<file path="src/rtl/as_pkg.sv">
// as_pkg: opcodes, FSM states, instruction field positions and datapath control bundle for the as sequencer.
package as_pkg;
   typedef enum logic [3:0] {
      OP_NOP  = 4'd0,
      OP_ADDI = 4'd1,
      OP_MLA  = 4'd2,
      OP_IN   = 4'd3,
      OP_ACCI = 4'd4,
      OP_ACCM = 4'd5,
      OP_BSW  = 4'd6,
      OP_JMP  = 4'd7,
      OP_BZR  = 4'd8,
      OP_HALT = 4'd15
   } opcode_t;
   typedef enum logic [1:0] {FETCH, DECODE, EXEC, HALT} state_t;
   localparam int OP_MSB  = 17;
   localparam int OP_LSB  = 14;
   localparam int RD_MSB  = 13;
   localparam int RD_LSB  = 11;
   localparam int RS_MSB  = 10;
   localparam int RS_LSB  = 8;
   localparam int IMM_MSB = 7;
   localparam int IMM_LSB = 0;
   localparam int TGT_LSB = 8;
   typedef struct packed {
      logic add_a_sel;
      logic add_b_sel;
      logic acc_en;
      logic acc_add;
      logic in_en;
      logic reg_we;
   } ctrl_t;
endpackage

</file>
<file path="src/rtl/as_decode.sv">
// as_decode: combinational opcode to datapath controls and flow-control flags; unlisted opcodes decode as NOP.
module as_decode
   import as_pkg::*;
(
   input  logic [3:0] i_op,
   output ctrl_t      o_ctrl,
   output logic       o_is_branch,
   output logic       o_is_jump,
   output logic       o_is_halt
);
   opcode_t w_op;
   assign w_op = opcode_t'(i_op);
   always_comb begin
      o_ctrl.add_a_sel = w_op == OP_BSW;
      o_ctrl.add_b_sel = w_op inside {OP_ADDI, OP_ACCI, OP_BSW, OP_BZR};
      o_ctrl.acc_en    = w_op inside {OP_ACCI, OP_ACCM};
      o_ctrl.acc_add   = w_op inside {OP_ACCI, OP_ACCM};
      o_ctrl.in_en     = w_op == OP_IN;
      o_ctrl.reg_we    = w_op inside {OP_ADDI, OP_MLA, OP_IN};
      o_is_branch      = w_op inside {OP_BSW, OP_BZR};
      o_is_jump        = w_op == OP_JMP;
      o_is_halt        = w_op == OP_HALT;
   end
endmodule

</file>
<file path="src/rtl/as_ctrl.sv">
// as_ctrl: 3-cycle fetch/decode/exec sequencer driving the ALU/ACC datapath controls.
// Defining AS_SINGLE_STEP_EN adds a step button; each rising edge seen in FETCH runs one instruction.
module as_ctrl
   import as_pkg::*;
#(
   parameter int N  = 8,
   parameter int PW = 6,
   parameter int IW = 18
) (
   input  logic          clk,
   input  logic          n_reset,
`ifdef AS_SINGLE_STEP_EN
   input  logic          step,
`endif
   output logic [PW-1:0] imem_addr,
   input  logic [IW-1:0] imem_rdata,
   input  logic          z,
   output logic [2:0]    rd_addr,
   output logic [2:0]    rs_addr,
   output logic [N-1:0]  immediate,
   output logic          add_a_sel,
   output logic          add_b_sel,
   output logic          acc_en,
   output logic          acc_add,
   output logic          in_en,
   output logic          reg_we,
   output logic [PW-1:0] pc,
   output logic          halted
);
   state_t        r_state;
   logic [PW-1:0] r_pc;
   logic [IW-1:0] r_ir;
   ctrl_t         w_dec;
   ctrl_t         w_ctrl;
   logic          w_branch;
   logic          w_jump;
   logic          w_halt;
   logic          w_taken;
   logic          w_go;
`ifdef AS_SINGLE_STEP_EN
   logic [1:0]    r_sync;
   logic          r_prev;
   always_ff @(posedge clk or negedge n_reset) begin
      if (!n_reset) begin
         r_sync <= '0;
         r_prev <= 1'b0;
      end else begin
         r_sync <= {r_sync[0], step};
         r_prev <= r_sync[1];
      end
   end
   // an edge is only consumed by FETCH; elsewhere it simply expires
   assign w_go = r_sync[1] & ~r_prev;
`else
   assign w_go = 1'b1;
`endif
   as_decode u_decode (
      .i_op       (r_ir[OP_MSB:OP_LSB]),
      .o_ctrl     (w_dec),
      .o_is_branch(w_branch),
      .o_is_jump  (w_jump),
      .o_is_halt  (w_halt)
   );
   assign w_taken = w_jump | (w_branch & z);
   always_ff @(posedge clk or negedge n_reset) begin
      if (!n_reset) begin
         r_state <= FETCH;
         r_pc    <= '0;
         r_ir    <= '0;
      end else begin
         case (r_state)
            FETCH:  r_state <= w_go ? DECODE : FETCH;
            DECODE: begin
               r_ir    <= imem_rdata;
               r_state <= EXEC;
            end
            EXEC: begin
               r_state <= w_halt ? HALT : FETCH;
               r_pc    <= w_halt ? r_pc : w_taken ? r_ir[TGT_LSB +: PW] : r_pc + 1'b1;
            end
            default: r_state <= HALT;
         endcase
      end
   end
   // gating on the registered state drops every enable as soon as reset hits
   assign w_ctrl    = (r_state == EXEC) ? w_dec : '0;
   assign {add_a_sel, add_b_sel, acc_en, acc_add, in_en, reg_we} = w_ctrl;
   assign rd_addr   = r_ir[RD_MSB:RD_LSB];
   assign rs_addr   = r_ir[RS_MSB:RS_LSB];
   assign immediate = N'($signed(r_ir[IMM_MSB:IMM_LSB]));
   assign imem_addr = r_pc;
   assign pc        = r_pc;
   assign halted    = r_state == HALT;
endmodule
</file>
<file path="config.mk">
export PLATFORM = asap7
export DESIGN_NAME = as_ctrl
export DESIGN_NICKNAME = d
export VERILOG_FILES = /design/src/rtl/as_pkg.sv /design/src/rtl/as_decode.sv /design/src/rtl/as_ctrl.sv
export SDC_FILE = /design/constraint.sdc
export NUM_CORES = 1
export LEC_CHECK = 0
export BUFFER_PORTS_ARGS = -buffer_cell BUFx4_ASAP7_75t_R
export CORE_MARGIN = 1.5
export CORE_UTILIZATION = 50
export CORNER = WC
export CTS_CLUSTER_DIAMETER = 20
export DETAILED_ROUTE_END_ITERATION = 16
export PLACE_DENSITY = 0.78
export SETUP_SLACK_MARGIN = 20.0
export SLEW_MARGIN = 20
export SYNTH_ARGS = -nofsm -noshare
export SYNTH_HDL_FRONTEND = slang
export SYNTH_SLANG_ARGS = --single-unit
</file>
<file path="constraint.sdc">
# times in ps, capacitances in fF
create_clock -name clk -period 450 [get_ports clk]
set_input_delay 135 -clock clk [delete_from_list [all_inputs] [get_ports clk]]
set_output_delay 135 -clock clk [all_outputs]
set_load 1 [all_outputs]
</file>
* Word level (Yosys, flattened, before mapping)
Index checks and enable logic that the tools add are counted. W data, S select, Z words.
Word-level totals: input bits 21, logic and storage cells 29, output and inout port bits 33, register bits after elaboration 26
Operators by class: multiplexer cells 4, bitwise logic cells 3, reduce and logical (&&, ||, !) cells 6, add/sub/neg operators 1, eq/ne operators 12
Operator list (number):
- $eq A4 B3 Y1 const B | 4
- $mux W6 | 2
- $eq A4 B2 Y1 const B | 2
- $eq A4 B4 Y1 const B | 2
- $add A6 B1 Y6 const B | 1
- $pmux W2 S3 | 1
- $eq A2 B2 Y1 const B | 2
- $eq A4 B1 Y1 const B | 1
- $reduce_bool A2 Y1 | 2
- $reduce_bool A4 Y1 | 1
- $reduce_bool A3 Y1 | 1
- $eq A2 B1 Y1 const B | 1
- $logic_not A2 Y1 | 1
- $mux W2 | 1
- $reduce_and A2 Y1 | 1
- $and A1 B1 Y1 | 1
- $not A1 Y1 | 1
- $or A1 B1 Y1 | 1

* Depth between registers and ports, before layout
Gate-level depths: netlist of the first run.
depth in word-level cells 5, gate-level depth with buffers 7, depth with buffers taken out 4

* Cells and area by module
Synthesis of the first run repeated with hierarchy kept, for this count alone.
Second synthesis, totals: cell total of the unflattened synthesis 184, area, all modules 22.716 sq um
By module, submodules not included:
- as_ctrl | sequential area each 9.856 sq um, area an instance 20.849 sq um, cells an instance 164, times used 1
- as_decode | sequential area each 0.000 sq um, area an instance 1.866 sq um, cells an instance 20, times used 1

* Worst setup path before layout of the first run
No wires, ideal clock.
kind register -> output, start point register r_state[0], end point output acc_en, cell stages (with the launch flop) 5, required time 315.0 ps, buffers on the path 2, arrival time 306.3 ps, slack 8.7 ps, cells stage by stage DFFASRHQNx1 > BUFx2 > AND2x2 > AND4x1 > BUFx2
Between the ends: longest elaborated chain between the ends 2
Ends and longest elaborated chain:
- start, declared | RTL line as_ctrl.sv:30 | state_t r_state;
- start signal, assigned | RTL line as_ctrl.sv:72 | FETCH: r_state <= w_go ? DECODE : FETCH;
- start signal, assigned | RTL line as_ctrl.sv:78 | r_state <= w_halt ? HALT : FETCH;
- $eq A2 B2 Y1 | RTL line as_ctrl.sv:86 | assign w_ctrl = (r_state == EXEC) ? w_dec : '0;
- $mux W6 | RTL line as_ctrl.sv:86
- end, declared | RTL line as_ctrl.sv:23 | output logic acc_en,
Every way passes these cells.

* Final worst setup path of the first run
start point register r_ir[17], end point output add_b_sel
Between the ends: longest elaborated chain between the ends 3, elaborated cells on any way between the ends 6, classes of those cells 4 x eq/ne; 1 x mux; 1 x reduce/logical
Ends and longest elaborated chain:
- start, declared | RTL line as_ctrl.sv:32 | logic [IW-1:0] r_ir;
- start signal, assigned | RTL line as_ctrl.sv:74 | r_ir <= imem_rdata;
- $eq A4 B1 Y1 (tied with other cells) | RTL line as_decode.sv:15 | o_ctrl.add_b_sel = w_op inside {OP_ADDI, OP_ACCI, OP_BSW, OP_BZR};
- $reduce_bool A4 Y1 (*) | RTL line as_decode.sv:15
- $mux W6 (*) | RTL line as_ctrl.sv:86
- end, declared | RTL line as_ctrl.sv:22 | output logic add_b_sel,
Every way passes the cells marked *; elsewhere a longest branch is shown, timed or not.

==> results of run 1 <==
flip-flops by register name, summed over array words and instances, names as in the netlist:
name,flops
r_ir,18
r_state,2
imem_addr,6
metrics by stage:
| stage | util [%] | setup TNS, ps | std cells | hold WS, ps |
|---|---|---|---|---|
| global placement | 64.03 | 0 | 291 | 102.1 |
| finish | 67.72 | -139.8 | 308 | 59.12 |
| global route | 67.72 | -229.4 | 308 | 57.51 |
| detailed placement | 64.03 | 0 | 291 | 102.2 |
| CTS | 67.19 | -151.8 | 303 | 61.09 |
| floorplan | - | 0 | 213 | 99.37 |
layout make-up:
class | instances | area, um2
fill | 263 | 15.18
multi-input combinational | 101 | 10.59
sequential | 26 | 9.856
timing repair buffer | 74 | 7.217
tap | 50 | 1.458
inverter | 27 | 1.196
tie | 26 | 1.137
clock buffer | 4 | 0.3937
cell families after synthesis:
group                  Yosys count  synth area share (%)
buffers and inverters           60                 16.51
AO/OA/AOI/OAI                   34                 16.09
other                            1                0.1794
AND/OR/NAND/NOR                 66                 26.14
XOR/XNOR                         1                0.6579
flip-flops                      26                 40.43
what timing repair did:
| action | CTS | global route |
|---|---|---|
| endpoints found under the setup margin | 11 | 33 |
| hold endpoints to repair | 0 | 0 |
| setup buffers | 8 | 7 |
| pin swaps | 5 | 1 |
| hold buffers | 0 | 0 |
| resized for setup | 16 | 5 |
placed cells by master, fill, tap and decap left out, types with 5 or more instances in the layout:
master / Yosys / final
AND3x1: 18 / 18
BUFx4: 0 / 48
BUFx2: 27 / 18
OR3x1: 5 / 5
NAND2x1: 9 / 9
INVx1: 27 / 26
AND4x1: 8 / 8
DFFASRHQNx1: 26 / 26
BUFx3: 0 / 5
OA211x2: 5 / 5
AND2x2: 8 / 7
TIEHIx1: 1 / 26
AO21x1: 15 / 15
report_power, final:
| part | total (mW) | switching (mW) | internal [mW] |
|---|---|---|---|
| Sequential | 0.105 | 0.0148 | 0.0904 |
| Combinational | 0.241 | 0.110 | 0.130 |
| Clock | 0.0273 | 0.0160 | 0.0113 |
layer usage:
layer | up-vias | global-route usage [%]
M7 | - | 0
M6 | 0 | 0
M5 | 0 | 2.747
M4 | 39 | 3.429
M3 | 131 | 13.10
M2 | 1010 | 12.77
M1 | 728 | -
critical path: stages, from the launching register on:
cell and delay (ps):
DFFASRHQNx1 124, XOR2x2 62, AND3x1 36, OA21x2 34, BUFx6f 23
worst max-delay path by stage:
stage                     from        end  slack (ps)  cells past startpoint
floorplan           r_state[0]     acc_en          28                      4
finish                r_ir[17]  add_b_sel         -39                      4
CTS                   r_ir[14]  add_b_sel         -41                      4
global route          r_ir[14]  add_b_sel         -50                      4
global placement      r_ir[14]  add_b_sel          49                      4
detailed placement    r_ir[14]  add_b_sel          43                      4
==> qor.csv, run 1 <==
metric;value;unit
status;complete, but fails checks;
violated checks;setup timing;
Setup CP Type;reg -> out;
Vias/cell;6.195;
minimum clock period;489.1;ps
max-capacitance violation count;0;
WL M4;60;um
pre-CTS setup slack;42.85;ps
Post-synth ARST share;100.0;%
Max transition margin;44.77;%
Rows;25;
area leader, netlist;DFFASRHQNx1;
CTS H-tree depth;1;
CP Launch Type;register;
CTS Buffer Depth;2;
worst r2r src;r_ir[17];
Worst EP required;315;ps
worst-path maximum fanout;4;
DR pass1 iterations;4;
dpl cell area;30.11;um2
highest ir drop seen on vdd;2.667;mV
Final nets;280;
Tcrit/Tclk final;108.7;%
GP Congestion;0.5579;
vias in the first global route;1826;
Worst Skew;8.014;ps
FMAX;2045;MHz
area of the die;99.64;um2
WL M2;173;um
drt initial violations;29;
clk sinks;26;
sequential share of the synthesized area;40.43;%
DR DRC count;0;
Die Ht;9.982;um
area of the mapped netlist;24.38;um2
routed vias;1908;
Top Layer Used;M5;
Hold Path Class;in -> async;
Inserted Clock Buffers;3;
pwr dens;11720;nW/um2
Overall Power;0.3733;mW
Synth Register Bits;26;
P_leak;347.2;nW
reg-to-reg critical path endpoint;imem_addr[4];
Primary FF master, synth;DFFASRHQNx1;
Hold Fails Final Rpt;0;
fraction of layout cells with a size suffix above 1;40.70;%
clock latency on the worst-skew pair;76;ps
Data arrival, critical path;354;ps
post-synth cell types;30;
root buf cell;BUFx2;
RSZ-0062 raised after global routing;yes;
Post-Syn Instances;188;
ANT nets after route;0;
final setup fails;6;
total gr overflow;0;
flop2flop setup slack;30;ps
Pins Over Slew Limit;0;
Initial Util;51.85;%
hpwl dp;393.3;um
core box area;47.02;um2
Worst-path clk slew;69;ps
Routed WL;527;um
Yosys warnings;1;
Area Growth Syn to Fin;30.62;%
Port Buffers;53;
Slew @ Worst Pin;176.7;ps
Design Area, Final;31.84;um2
worst setup slack after layout;-39.11;ps
CP Capture Type;output port;
Yosys top cell area share;40.43;%
n_diodes;0;
syn avg cell area;0.1297;um2
largest net degree at the start of global routing;27;
IO Pins;54;
TritonCTS clock tree;done;
synth cell count leaders;BUFx2, INVx1, DFFASRHQNx1, AND3x1, AO21x1;
synth top area cells;DFFASRHQNx1, BUFx2, AND3x1;
M3 routed WL;256;um
first-pass GRT wire length;847;um
Global Route Usage Sum;6.557;%
wire per inst;1.711;um
R2R cell count;5;
die span in x;9.982;um
(Power assumes the default switching activity.)
==> inputs of run 2 (changes only) <==
--- a/config.mk
+++ b/config.mk
@@ -10,10 +10,11 @@
 export CORE_UTILIZATION = 50
 export CORNER = WC
 export CTS_CLUSTER_DIAMETER = 20
+export CTS_CLUSTER_SIZE = 40
 export DETAILED_ROUTE_END_ITERATION = 16
 export PLACE_DENSITY = 0.78
 export SETUP_SLACK_MARGIN = 20.0
-export SLEW_MARGIN = 20
+export SLEW_MARGIN = 15
 export SYNTH_ARGS = -nofsm -noshare
 export SYNTH_HDL_FRONTEND = slang
 export SYNTH_SLANG_ARGS = --single-unit
==> constraint.sdc (replaced) <==
# times in ps, capacitances in fF
create_clock -name clk -period 490 [get_ports clk]
set_input_delay 147 -clock clk [delete_from_list [all_inputs] [get_ports clk]]
set_output_delay 147 -clock clk [all_outputs]
set_load 1 [all_outputs]
==> qor.csv, run 2 (synthesis results as in run 1) <==
metric;value;unit;change
Area Growth Syn to Fin;28.23;%;
ANT nets after route;0;;unchanged
DR pass1 iterations;3;;-1
area of the die;99.64;um2;unchanged
Cells after DPL;288;;-1.0%
most frequent cells in the layout;BUFx4, INVx1, DFFASRHQNx1, TIEHIx1, AND3x1;;
minimum clock period;500.7;ps;
CP Capture Type;output port;;
Min Hold Slack;71.76;ps;+12.64 ps
pwr dens;10630;nW/um2;-9.3%
internal power;0.2064;mW;-11%
Worst EP required;343;ps;+28 ps
worst path cell trace;XOR2x2 -> AND3x1 -> OA21x2 -> BUFx6f;;
Max transition margin;46.14;%;+1.4 points
IO Pins;54;;unchanged
largest net degree at the start of global routing;27;;unchanged
Inserted Clock Buffers;3;;unchanged
vias in the first global route;1640;;-10%
Flop pwr share;29.7;%;+1.5 points
die span in x;9.982;um;unchanged
wire per inst;1.629;um;-4.8%
worst-path maximum fanout;4;;unchanged
Hold Path Class;in -> async;;
pre-CTS setup slack;50.66;ps;+7.810 ps
status;complete, but fails checks;;
CTS H-tree depth;1;;unchanged
FMAX;1997;MHz;
most flop-heavy register;r_ir;;
Initial Util;51.85;%;unchanged
root buf cell;BUFx2;;
Rows;25;;unchanged
Die Ht;9.982;um;unchanged
Slowest-stage cell, CP;DFFASRHQNx1;;
Global Route Usage Sum;5.973;%;-0.58 points
Overall Power;0.3322;mW;-11%
Data arrival, critical path;354;ps;about the same
Hold Fails Final Rpt;0;;unchanged
Logic pwr share;62.8;%;-1.7 points
Worst Skew;7.935;ps;-0.07880 ps
Routed WL;492;um;-6.6%
Vias/cell;6.199;;about the same
Worst path max stage delay;123;ps;about the same
P_leak;337.2;nW;-2.9%
dpl cell area;29.86;um2;-0.82%
Final Core Density;66.48;%;-1.2 points
Design Area, Final;31.26;um2;-1.8%
core box area;47.02;um2;unchanged
fillers;250;;-4.9%
max-capacitance violation count;0;;unchanged
commonest non-fill, non-tap cell in the layout;BUFx4;;
R2R cell count;6;;+1
routed vias;1872;;-1.9%
Final nets;274;;-2.1%
clock latency on the worst-skew pair;75;ps;about the same
highest ir drop seen on vdd;2.537;mV;-4.9%
sw frac;37.79;%;about the same
Setup CP Type;reg -> out;;
Worst-path clk slew;68;ps;about the same
Slew @ Worst Pin;172.4;ps;-4.370 ps
violated checks;setup timing;;
n_diodes;0;;unchanged
clock share of power;7.5;%;+0.2 points
worst setup slack after layout;-10.74;ps;+28.37 ps
max reg flops;18;;unchanged
total gr overflow;0;;unchanged
Port Buffers;53;;unchanged
Sum Neg Setup Slack;-19.94;ps;+119.9 ps
Pins Over Slew Limit;0;;unchanged
GP Congestion;0.5173;;-7.3%
fin cells;302;;-1.9%
CTS Buffer Depth;2;;unchanged
fraction of layout cells with a size suffix above 1;38.10;%;-2.6 points
RSZ-0062 raised after global routing;yes;;
Tcrit/Tclk final;102.2;%;
TritonCTS clock tree;done;;
hpwl dp;375.2;um;-4.6%
drt initial violations;48;;+66%
final setup fails;3;;-3
first-pass GRT wire length;770;um;-9.1%
DR DRC count;0;;unchanged
CP Launch Type;register;;
clk sinks;26;;unchanged
Psw;0.1255;mW;-11%
## run 2: changes by cell type in the layout (fill, tap and decap cells not counted), sizes merged
cell / previous run / this run
BUF: 78 / 72
## run 2: power by group through the flow
| stage | registers (mW) | logic, mW | clock network, mW |
|---|---|---|---|
| finish | 0.0988 | 0.208 | 0.0249 |
| global route | 0.100 | 0.219 | 0.0262 |
| CTS | 0.0996 | 0.205 | 0.0253 |
| detailed placement | 0.106 | 0.190 | 0 |
| global placement | 0.105 | 0.189 | 0 |
| floorplan | 0.100 | 0.162 | 0 |
## run 2: worst paths after layout
kind	slack [ps]	end	startpoint
worst min register to register	101	r_ir[2]	r_ir[2]
max in group asynchronous	380	r_ir[11]	n_reset
min in group clk	101	r_ir[2]	r_ir[2]
worst max register to register	36	imem_addr[0]	r_ir[16]
worst max-delay path	-11	add_b_sel	r_ir[14]
worst min-delay path	72	r_ir[9]	n_reset
## run 2: critical path: cells and delay by family, from the launching register on
| kind | cells | cell delay [ps] |
|---|---|---|
| xor gates and xnor gates | 1 | 60 |
| DFF | 1 | 123 |
| and+or+nand+nor | 1 | 37 |
| buffers and inverters | 1 | 23 |
| AOI/OAI and AO/OA | 1 | 35 |
## run 2: per-layer routing
| layer | track usage (%) | vias up | wire length (um) |
|---|---|---|---|
| M3 | 11.38 | 129 | 232 |
| M7 | 0 | - | 0 |
| M2 | 12.55 | 994 | 171 |
| M1 | - | 715 | - |
| M4 | 3.061 | 34 | 60 |
| M5 | 2.240 | 0 | 27 |
| M6 | 0 | 0 | 0 |
## run 2: repair_timing
item | in CTS | in global routing
resized for setup | 9 | 2
endpoints found under the setup margin | 7 | 8
hold buffers | 0 | 0
setup buffers | 7 | 3
pin swaps | 4 | 1
## run 2: cell type report
class                      instances  area [um2]  share of cell area, %
tie                               26       1.137                  3.638
timing repair buffer              68       6.721                  21.50
inverter                          27       1.181                  3.778
sequential                        26       9.856                  31.53
tap                               50       1.458                  4.664
multi-input combinational        101       10.51                  33.63
clock buffer                       4      0.3937                  1.259
